===== src/rtl/cordic_arbiter.sv =====
// cordic_arbiter: round-robin issue of two requesters into a fixed-latency cordic core, with tagged result return
module cordic_arbiter #(
  parameter int W = 16,
  parameter int LATENCY = 16
) (
  input  logic         clk,
  input  logic         reset,
  input  logic         en,
  input  logic         req0_valid,
  input  logic         req1_valid,
  output logic         req0_ready,
  output logic         req1_ready,
  input  logic         req0_mode,
  input  logic         req1_mode,
  input  logic [W-1:0] req0_x,
  input  logic [W-1:0] req0_y,
  input  logic [W-1:0] req0_z,
  input  logic [W-1:0] req1_x,
  input  logic [W-1:0] req1_y,
  input  logic [W-1:0] req1_z,
  output logic         core_mode,
  output logic [W-1:0] core_x,
  output logic [W-1:0] core_y,
  output logic [W-1:0] core_z,
  input  logic [W-1:0] core_res1,
  input  logic [W-1:0] core_res2,
  output logic         out_valid,
  output logic         out_id,
  output logic [W-1:0] out_res1,
  output logic [W-1:0] out_res2,
  output logic         busy,
  output logic [15:0]  done_cnt
);
  localparam int CW = $clog2(LATENCY + 2);
  logic               ptr;
  logic               issue;
  logic               gid;
  logic               sel_mode;
  logic [LATENCY-1:0] tag_v;
  logic [LATENCY-1:0] tag_id;
  logic [CW-1:0]      inflight;
  assign req0_ready = reset & en & req0_valid & (~req1_valid | ~ptr);
  assign req1_ready = reset & en & req1_valid & (~req0_valid | ptr);
  assign issue = req0_ready | req1_ready;
  assign gid = req1_ready;
  assign sel_mode = gid ? req1_mode : req0_mode;
  assign busy = inflight != '0;
  // an op counts as in flight until its out_valid cycle has been presented
  always_ff @(posedge clk or negedge reset) begin
    if (!reset) begin
      ptr <= 1'b0;
      core_mode <= 1'b0;
      core_x <= '0;
      core_y <= '0;
      core_z <= '0;
      tag_v <= '0;
      tag_id <= '0;
      out_valid <= 1'b0;
      out_id <= 1'b0;
      out_res1 <= '0;
      out_res2 <= '0;
      inflight <= '0;
      done_cnt <= '0;
    end else begin
      if (issue) begin
        ptr <= ~gid;
        core_mode <= sel_mode;
        core_x <= gid ? req1_x : req0_x;
        core_y <= gid ? req1_y : req0_y;
        core_z <= sel_mode ? '0 : (gid ? req1_z : req0_z);
      end
      for (int i = LATENCY - 1; i > 0; i--) begin
        tag_v[i] <= tag_v[i-1];
        tag_id[i] <= tag_id[i-1];
      end
      tag_v[0] <= issue;
      tag_id[0] <= gid;
      out_valid <= tag_v[LATENCY-1];
      if (tag_v[LATENCY-1]) begin
        out_id <= tag_id[LATENCY-1];
        out_res1 <= core_res1;
        out_res2 <= core_res2;
      end
      inflight <= inflight + CW'(issue) - CW'(out_valid);
      done_cnt <= done_cnt + 16'(out_valid);
    end
  end
endmodule


===== config.mk =====
export PLATFORM = asap7
export DESIGN_NAME = cordic_arbiter
export DESIGN_NICKNAME = d
export VERILOG_FILES = /design/src/rtl/cordic_arbiter.sv
export SDC_FILE = /design/constraint.sdc
export NUM_CORES = 1
export LEC_CHECK = 0
export BUFFER_PORTS_ARGS = -buffer_cell BUFx2_ASAP7_75t_R
export CELL_PAD_IN_SITES_DETAIL_PLACEMENT = 1
export CELL_PAD_IN_SITES_GLOBAL_PLACEMENT = 2
export CORE_UTILIZATION = 33
export CORNER = BC
export DETAILED_ROUTE_END_ITERATION = 12
export PLACE_DENSITY = 0.85
export SKIP_LAST_GASP = 1
export SYNTH_ARGS = -nofsm -noshare
export SYNTH_HDL_FRONTEND = slang
export SYNTH_SLANG_ARGS = --single-unit

===== constraint.sdc =====
# times in ps, capacitances in fF
create_clock -name clk -period 262 [get_ports clk]
set_input_delay 65.5 -clock clk [delete_from_list [all_inputs] [get_ports clk]]
set_output_delay 65.5 -clock clk [all_outputs]
set_load 2 [all_outputs]

==> metrics, run 1 <==
MaxCap Viol Count=0; Netlist cell types=26; clock latency on the worst-skew pair=just over 60 ps; HPWL after DPL=1560 um; Max FO, Critical Path=5; total CTS buffers=17; post-DR wirelength/cell=1.96 um; initial core utilization=roughly 34%; GRT overflow=0; Synth Flop Type=DFFASRHQNx1; Seq/Total Area, Yosys=60.2%; main combinational cell family by area after synthesis=compound AO/OA/AOI/OAI gates; PD cells=19100 nW/um2; Port Buffers=between 200 and 250; Tmin final=245 ps; Synth Cell Area=between 80 and 90 um2; Setup crit end=busy; Critical Path End Type=primary output; R2R setup slack=45 ps; Ant. Diodes=0; RSZ-0062 raised after global routing=no; RR Endpoint=inflight[4]; ranking of synthesized cells by area=DFFASRHQNx1, AND2x2, INVx1, AO21x1, OA22x2; simple logic cell fraction of the synthesized area=just over 10%; CTS Hold Bufs=0; share of layout cells above drive strength 1=around 46%; Worst Reg-to-Reg Cells=7; Hold Violations, Final=0; # Post-CTS Setup Buffers=0; crit-path most repeated cell=AND3x1; CORE AREA=approximately 260 um2; mean post-synth cell area=between 0.15 and 0.2 um2; largest net degree at the start of global routing=89; Final Util=45.8%; Die H=18.2 um; Critical Path Start=inflight[2]; gr busiest metal=M2; NumNets Final=between 1000 and 1500; Slew @ Worst Pin=around 170 ps; CTS max path bufs=2; gpl congestion=~0.55; Leakage Power=0.0545 uW; die area=330 um2; critical path arrival=179 ps; Cells after Synth=543; Buf/Inv on CP=2; area grow syn2layout=36.3%; Max Clock Freq=around 4.1 GHz; clk slew on worst S/H paths=13 ps; FF+latch count, synth=137; worst r2r src=out_valid; area leader, netlist=DFFASRHQNx1; Synth top area share=60.2%; M2 Track Usage GR=16.5%; number of H-tree branching levels=4; CP max stage cell=DFFASRHQNx1; xor/xnor cell area share of the yosys netlist=under 10%; GR Util M3=between 10% and 20%; count of boundary I/O pins=237; Routed Antenna Nets=0; setup violators final=0; critical path depth=4; first-pass GRT wire length=3220 um; Iteration-0 DRC Markers=108; PostCTS Resize Cnt=0; GRT M4 Usage=under 10%; CP Cell Sequence=AND3x1 > AND3x1 > INVx1 > BUFx2; vias in the first global route=about 6200; Rel. slew slack=47.0%; final slew viol count=0; Worst setup SP type=flop; CTS root buffer=BUFx4; CP required=197 ps; TritonCTS clock tree=done; yosys warns=1; fillcell total=1695; Worst VDD drop=5.35 mV; Final Cycle Share=93.4%; clock sinks=between 100 and 150; worst hold path class=input pin to flop; drt total wl=around 2100 um; vias=6277; Die Wd=18.2 um; status=complete, no violations; 1st-pass router iterations=3; Post-synth ARST share=100%; Tot GR Track Use=7.74%; CP Class=flop to primary output; Final Skew=3.89 ps; Adder-Cell Fraction of Synth Area=0.237%; CP top delay family=flip-flops; setup TNS=0 ps; Vias/cell=about 6.0; CP peak stage delay=around 53 ps; Site Rows=between 50 and 60; DRC viols=0; post-synthesis compound-gate area fraction=~17%
-- per-layer routing --
metal,routed length [um],vias to the layer above,part of all wire [%]
M3,851,410,41
M4,370,98,18
M6,0,0,0
M7,0,-,0
M2,758,3442,37
M1,-,2327,-
M5,83,0,4.0
-- worst reg2reg max path, stage by stage, from the launching register on --
cell	delay, ps
DFFASRHQNx1	57
XNOR2x2	32
OR2x2	18
FAx1	19
INVx1	14
OR4x1	25
OA21x2	14
XOR2x2	23
-- area by class of cell --
type | instances | area (um2) | share of cell area, %
clock buffer | 23 | 4.49 | 3.82
clock inverter | 8 | 0.700 | 0.595
inverter | 141 | 6.20 | 5.27
multi-input combinational | 240 | 26.3 | 22.4
sequential | 137 | 51.9 | 44.2
tap | 118 | 3.44 | 2.93
tie | 137 | 5.99 | 5.10
timing repair buffer | 250 | 18.5 | 15.7
-- synth_stat cells (all sizes together), types with 2 or more instances --
cell type	number
OR3	4
BUF	24
DFFASRHQN	137
OAI21	5
OR4	4
AO222	16
INV	141
XOR2	2
AND2	74
OA22	33
XNOR2	15
AO21	68
AND3	5
OA21	2
OR2	5
OR5	2
-- cells by family (layout without fill, tap and decap cells) --
kind of cell / after synthesis / after routing
DFF: 137 / 137
other: 1 / 137
AOI/OAI and AO/OA: 125 / 125
xor gates and xnor gates: 17 / 17
and+or+nand+nor: 97 / 97
buffers and inverters: 165 / 422
adders and majority gates: 1 / 1
-- worst min path at each step --
stage	start	to	slack (ps)	depth (start not counted)
6_report	core_res2[5]	out_res2[5]	15	2
5_1_grt	core_res2[2]	out_res2[2]	11	2
4_1_cts	core_res1[0]	out_res1[0]	13	2
3_5_place_dp	tag_id[9]	tag_id[10]	31	1
3_3_place_gp	tag_v[13]	tag_v[14]	31	1
2_1_floorplan	tag_id[9]	tag_id[10]	31	1
-- layout by cell type, fill, tap and decap left out --
master,count
BUFx6f,1
INVx2,2
AO21x1,68
BUFx8,2
BUFx2,236
OR4x1,3
OA21x2,2
XNOR2x2,12
OA22x2,33
NAND2x1,1
AO222x2,16
OAI21x1,5
OR5x1,2
XNOR2x1,3
DFFASRHQNx1,137
BUFx4,1
OR4x2,1
OR2x2,5
FAx1,1
BUFx3,14
TIEHIx1,137
INVx1,139
AND5x1,1
AO31x2,1
BUFx10,16
AND3x1,5
NAND3x1,1
XOR2x2,2
AND2x2,74
INVx4,4
INVx5,2
INVx3,2
BUFx12,3
OR3x1,4
-- where the power goes --
group / internal, uW / switching, uW
Clock: 493 / 329
Combinational: 321 / 276
Sequential: 765 / 60.3
-- sequential cells by signal, summed over array words and instances (netlist names) --
signal / cells
out_id: 1
core_z: 16
core_x: 16
inflight: 5
out_res2: 16
out_res1: 16
out_valid: 1
tag_id: 16
tag_v: 16
core_mode: 1
core_y: 16
ptr: 1
done_cnt: 16
-- metrics by stage --
step | hold WS, ps | worst slack, ps | area [um2] | power, uW | std cells
floorplan | 30.8 | 12.6 | 92.2 | 1230 | 679
global placement | 30.9 | 21.4 | 112 | 1440 | 1023
detailed placement | 31.2 | 21.1 | 112 | 1440 | 1023
CTS | 12.8 | 13.7 | 118 | 2270 | 1054
global route | 10.8 | 7.12 | 118 | 2320 | 1054
finish | 14.7 | 17.2 | 118 | 2240 | 1054
Note: power is estimated with default switching activity, not from simulation.
==> run 2, diff against run 1 <==
--- a/config.mk
+++ b/config.mk
@@ -8,10 +8,12 @@
 export BUFFER_PORTS_ARGS = -buffer_cell BUFx2_ASAP7_75t_R
 export CELL_PAD_IN_SITES_DETAIL_PLACEMENT = 1
 export CELL_PAD_IN_SITES_GLOBAL_PLACEMENT = 2
-export CORE_UTILIZATION = 33
+export CORE_UTILIZATION = 34
 export CORNER = BC
+export CTS_BUF_LIST = BUFx8_ASAP7_75t_R
 export DETAILED_ROUTE_END_ITERATION = 12
-export PLACE_DENSITY = 0.85
+export PLACE_DENSITY = 0.87
+export SETUP_SLACK_MARGIN = 40.0
 export SKIP_LAST_GASP = 1
 export SYNTH_ARGS = -nofsm -noshare
 export SYNTH_HDL_FRONTEND = slang
==> run 2 against run 1 <==
Flip-flop and latch count did not move. Power fell by 4.4%. First-iteration DRC count rose by 24%. Cell area rose by 0.63%. Non-clock buffer count rose by 11. Utilization rose by 1.7 points. Sequential share of layout area fell by 0.28 points. Routed wire length rose by 0.44%. Largest power group unchanged.
==> metrics, run 2 (synthesis results as in run 1) <==
status=complete, no violations; Iteration-0 DRC Markers=134 (+24%); DP Cell Count=1020 (-0.29%); Ant. Diodes=0 (unchanged); Vias/cell=5.92 (-0.53%); clock latency on the worst-skew pair=47 ps (-15 ps); TritonCTS clock tree=done; CP Cell Sequence=AO21x2 > BUFx6f > AND2x4 > BUFx6f; area of the multi-input gates=26.4 um2 (+0.50%); total CTS buffers=17 (unchanged); crit-path most repeated cell=BUFx6f; Die Wd=17.9 um (-1.3%); CTS Hold Bufs=0 (unchanged); Routed Antenna Nets=0 (unchanged); CP peak stage delay=44 ps (-8 ps); RSZ-0062 raised after global routing=yes; CTS max path bufs=2 (unchanged); Final Cycle Share=85.9% (-7.5 points); HPWL after DPL=1540 um (-1.4%); Worst setup SP type=flop; final slew viol count=0 (unchanged); CTS root buffer=BUFx8; Critical Path Start=ptr; clk slew on worst S/H paths=14 ps (about the same); CP max stage cell=DFFASRHQNx1; critical path arrival=160 ps (-20 ps); area grow syn2layout=37.1%; drt total wl=2070 um (+0.44%); Die H=17.9 um (-1.3%); Sequential Area=51.9 um2 (unchanged); Max Clock Freq=4.44 GHz (+8.8%); CP Class=flop to primary output; Tot GR Track Use=7.93% (+0.20 points); worst hold path class=input pin to async pin; most frequent cells in the layout=BUFx2, INVx1, DFFASRHQNx1, TIEHIx1, AND2x2; post-DR wirelength/cell=1.95 um (-0.51%); Site Rows=58 (-1.7%); PD cells=18100 nW/um2 (-5.0%); Leakage Power=0.0549 uW (+0.85%); Slew @ Worst Pin=218 ps (+48.4 ps); DRC viols=0 (unchanged); Overall Power=2150 uW (-4.4%); initial core utilization=34.7% (+1.0 points); vias in the first global route=6243 (+0.26%); Critical Path End Type=primary output; GRT overflow=0 (unchanged); CORE AREA=249 um2 (-3.0%); Max FO, Critical Path=4 (-1); Tmin final=225 ps (-19.7 ps); number of H-tree branching levels=4 (unchanged); Worst VDD drop=5.01 mV (-6.3%); vias=6303 (+0.41%); die area=321 um2 (-2.6%); NumNets Final=1071 (+1.0%); largest net degree at the start of global routing=87 (-2.2%); gpl congestion=0.543 (-1.4%); setup violators final=0 (unchanged); Final Skew=3.17 ps (-0.718 ps); MaxCap Viol Count=0 (unchanged); share of layout cells above drive strength 1=46.6% (+0.79 points); worst r2r src=out_valid; count of boundary I/O pins=237 (unchanged); Rel. slew slack=31.9% (-15 points); setup TNS=0 ps (unchanged); Hold Violations, Final=0 (unchanged); CP required=197 ps (about the same); first-pass GRT wire length=3270 um (+1.6%); fillcell total=1691 (-0.24%); clock sinks=137 (unchanged); Port Buffers=236 (unchanged); commonest non-fill, non-tap cell in the layout=BUFx2; non-filler cells, final=1064 (+0.95%); 1st-pass router iterations=3 (unchanged)
[run 2: cell count changes in the layout (fill, tap and decap cells not counted), moves of 3 or more]
cell,before,now
BUFx6f,1,4
BUFx3,14,24
BUFx2,236,233
BUFx10,16,0
BUFx8,2,19
BUFx12,3,0
[run 2: repair_timing]
action                     in CTS  in global routing
setup endpoints to repair       4                  5
resized for setup              10                  0
setup buffers                   7                  5
pin swaps                       2                  3
[run 2: metrics by stage]
step | area, um2 | util [%] | setup WS [ps] | hold WS [ps]
2_1_floorplan | 92.4 | - | 17.0 | 30.8
3_3_place_gp | 112 | 45.2 | 19.8 | 31.1
3_5_place_dp | 112 | 45.2 | 18.3 | 31.4
4_1_cts | 118 | 47.4 | 36.1 | 24.5
5_1_grt | 118 | 47.6 | 31.3 | 23.0
6_report | 118 | 47.6 | 37.0 | 25.5
[run 2: worst max-delay path: cells and delay by family, from the launching register on]
kind                   cells  cell delay, ps
DFF                        1              44
buffers and inverters      2              27
AOI/OAI and AO/OA          1              26
and+or+nand+nor            1              14
[run 2: power breakdown]
part	switching (uW)	total, uW	internal [uW]
clock network	336	692	356
registers	51.6	817	765
logic	290	638	348
[run 2: final timing paths]
path / to / slack [ps] / depth (start not counted)
setup / recovery: req0_ready / 37 / 4
hold / removal: done_cnt[13] / 25 / 2
setup reg to reg: inflight[4] / 46 / 8
hold reg to reg: tag_v[4] / 28 / 1
max in group asynchronous: core_z[1] / 67 / 4
min in group clk: out_res2[12] / 28 / 2
[run 2: cell type report]
cell class | instances | share of cell area, %
clock inverters | 13 | 1.13
clock buffers | 19 | 2.81
inverters | 141 | 5.26
flip-flops and latches | 137 | 43.9
well taps | 116 | 2.86
repair buffers | 261 | 16.6
multi-input cells | 240 | 22.3
tie cells | 137 | 5.07
[run 2: metal layers]
metal	global-route usage, %	vias up	wire length, um
M1	-	2350	-
M2	17.9	3453	816
M3	13.7	399	855
M4	5.70	101	310
M5	2.38	0	90
M6	0	0	0
M7	0	-	0
==> run 3, diff against run 2 <==
--- a/config.mk
+++ b/config.mk
@@ -12,7 +12,7 @@
 export CORNER = BC
 export CTS_BUF_LIST = BUFx8_ASAP7_75t_R
 export DETAILED_ROUTE_END_ITERATION = 12
-export PLACE_DENSITY = 0.87
+export PLACE_DENSITY_LB_ADDON = 0.25
 export SETUP_SLACK_MARGIN = 40.0
 export SKIP_LAST_GASP = 1
 export SYNTH_ARGS = -nofsm -noshare
==> run 3 against run 2 <==
Cell count down 0.56%. Critical path depth down 1. Non-clock buffer count down 6. Via count down 2.8%. Sequential share of layout area up 0.17 points. Flip-flop and latch count unchanged. Fmax up 1.4%. Global-route usage down 0.27 points. Register-to-register slack worse by 5 ps. Count of clock-buffer cells in the layout down 2. Clock power down 2%. Routed wire length down 3.6%. Critical path type unchanged. Critical endpoint unchanged.
==> metrics, run 3 (synthesis results as in run 1) <==
CTS Hold Bufs=0 (unchanged); MaxCap Viol Count=0 (unchanged); clock latency on the worst-skew pair=48 ps (about the same); Hold Slack=28.8 ps (+3.33 ps); Slew @ Worst Pin=163 ps (-54.7 ps); Worst setup SP type=flop; NumNets Final=1065 (-0.56%); worst hold path class=input pin to flop; fillcell total=1728 (+2.2%); Critical Path End Type=primary output; total CTS buffers=17 (unchanged); Site Rows=58 (unchanged); clock sinks=137 (unchanged); count of boundary I/O pins=237 (unchanged); Final Cycle Share=84.7% (-1.2 points); setup violators final=0 (unchanged); Port Buffers=236 (unchanged); DP Cell Count=1019 (-0.098%); commonest non-fill, non-tap cell in the layout=BUFx2; M3 Wirelength=829 um (-3.0%); GRT overflow=0 (unchanged); CTS max path bufs=2 (unchanged); worst r2r src=out_valid; RR Endpoint=inflight[4]; Max FO, Critical Path=5 (+1); largest net degree at the start of global routing=75 (-14%); most frequent cells in the layout=BUFx2, INVx1, DFFASRHQNx1, TIEHIx1, AND2x2; setup TNS=0 ps (unchanged); Worst Reg-to-Reg Cells=7 (-1); TritonCTS clock tree=done; design area=118 um2 (-0.38%); final slew viol count=0 (unchanged); 1st-pass router iterations=4 (+1); Max Clock Freq=4.51 GHz (+1.4%); status=complete, no violations; Die Wd=17.9 um (unchanged); CP Class=flop to primary output; Routed Antenna Nets=0 (unchanged); Hold Path Depth=2; Tot GR Track Use=7.66% (-0.27 points); critical path arrival=156 ps (-3 ps); non-filler cells, final=1058 (-0.56%); Tmin final=222 ps (-3.10 ps); vias in the first global route=6100 (-2.3%); R2R setup slack=41 ps (-5 ps); wl on M2=766 um (-6.1%); RSZ-0062 raised after global routing=yes; HPWL after DPL=1480 um (-3.7%); PD cells=18000 nW/um2 (-0.86%); Leakage Power=0.0539 uW (-1.9%); CP required=197 ps (about the same); Ant. Diodes=0 (unchanged); initial core utilization=34.7% (unchanged); Worst VDD drop=5.25 mV (+4.8%); Final Skew=3.34 ps (+0.166 ps); hold path endpoint=out_res1[3]; Rel. slew slack=49.0% (+17 points); vias=6125 (-2.8%); number of H-tree branching levels=4 (unchanged); first-pass GRT wire length=3140 um (-3.8%); CTS root buffer=BUFx8; post-DR wirelength/cell=1.89 um (-3.0%); gpl congestion=0.549 (+1.1%); Hold Crit Start=core_res1[3]; Iteration-0 DRC Markers=195 (+46%); Die H=17.9 um (unchanged); post-route setup slack=40.1 ps (+3.10 ps); clk slew on worst S/H paths=14 ps (about the same); routed length on M4=292 um (-5.8%); area grow syn2layout=36.6%; Hold Violations, Final=0 (unchanged); DP Area=112 um2 (-0.13%); CORE AREA=249 um2 (unchanged); Vias/cell=5.79 (-2.3%); worst slack, placed=19.9 ps (+1.68 ps); drt total wl=2000 um (-3.6%); share of layout cells above drive strength 1=46.3% (-0.34 points); DRC viols=0 (unchanged); die area=321 um2 (unchanged)
## run 3: cell count changes in the layout (fill, tap and decap cells not counted), sizes merged
cell / change
BUF: -8
CKINVDC: +2
## run 3: final cells by class
class,count,area [um2],share of cell area (%)
sequential,137,51.9,44.1
multi-input combinational,240,26.3,22.4
timing repair buffer,255,19.0,16.1
inverter,141,6.21,5.27
tie,137,5.99,5.09
tap,116,3.38,2.87
clock buffer,17,2.97,2.52
clock inverter,15,2.03,1.72
## run 3: layer usage
layer	part of all wire (%)	GRT usage, %
M7	0	0
M6	0	0
M5	5.5	2.79
M4	15	5.58
M3	41	13.2
M2	38	16.7
## run 3: report_power, final
| group | leakage (uW) | internal, uW | switching, uW |
|---|---|---|---|
| clock network | 0.00366 | 331 | 347 |
| registers | 0.0154 | 764 | 52.5 |
| logic | 0.0348 | 340 | 285 |
| total | 0.0539 | 1440 | 684 |
## run 3: through the flow
| step | utilization [%] | total power (uW) |
|---|---|---|
| final | 47.4 | 2120 |
| after global routing | 47.4 | 2200 |
| after CTS | 47.3 | 2140 |
| after global placement | 45.1 | 1430 |
| after floorplan | - | 1230 |
| after detailed placement | 45.1 | 1440 |
## run 3: how the worst max path moves through the flow
stage	slack (ps)	end	cells after the start	start
after floorplan	17	inflight[4]	9	reset
after CTS	39	req0_ready	3	ptr
after global placement	21	inflight[4]	9	reset
after detailed placement	20	inflight[4]	9	reset
after global routing	33	inflight[4]	7	out_valid
final	40	req0_ready	3	ptr
## run 3: worst max-delay path, stage by stage, from the launching register on
cell and delay, ps:
DFFASRHQNx1 47, AO21x2 27, AND2x2 18, BUFx2 15
## run 3: repair_timing
action | 4_1_cts | 5_1_grt
pin swaps | 1 | 4
setup buffers | 5 | 2
setup endpoints to repair | 4 | 4
gates resized for setup | 2 | 1
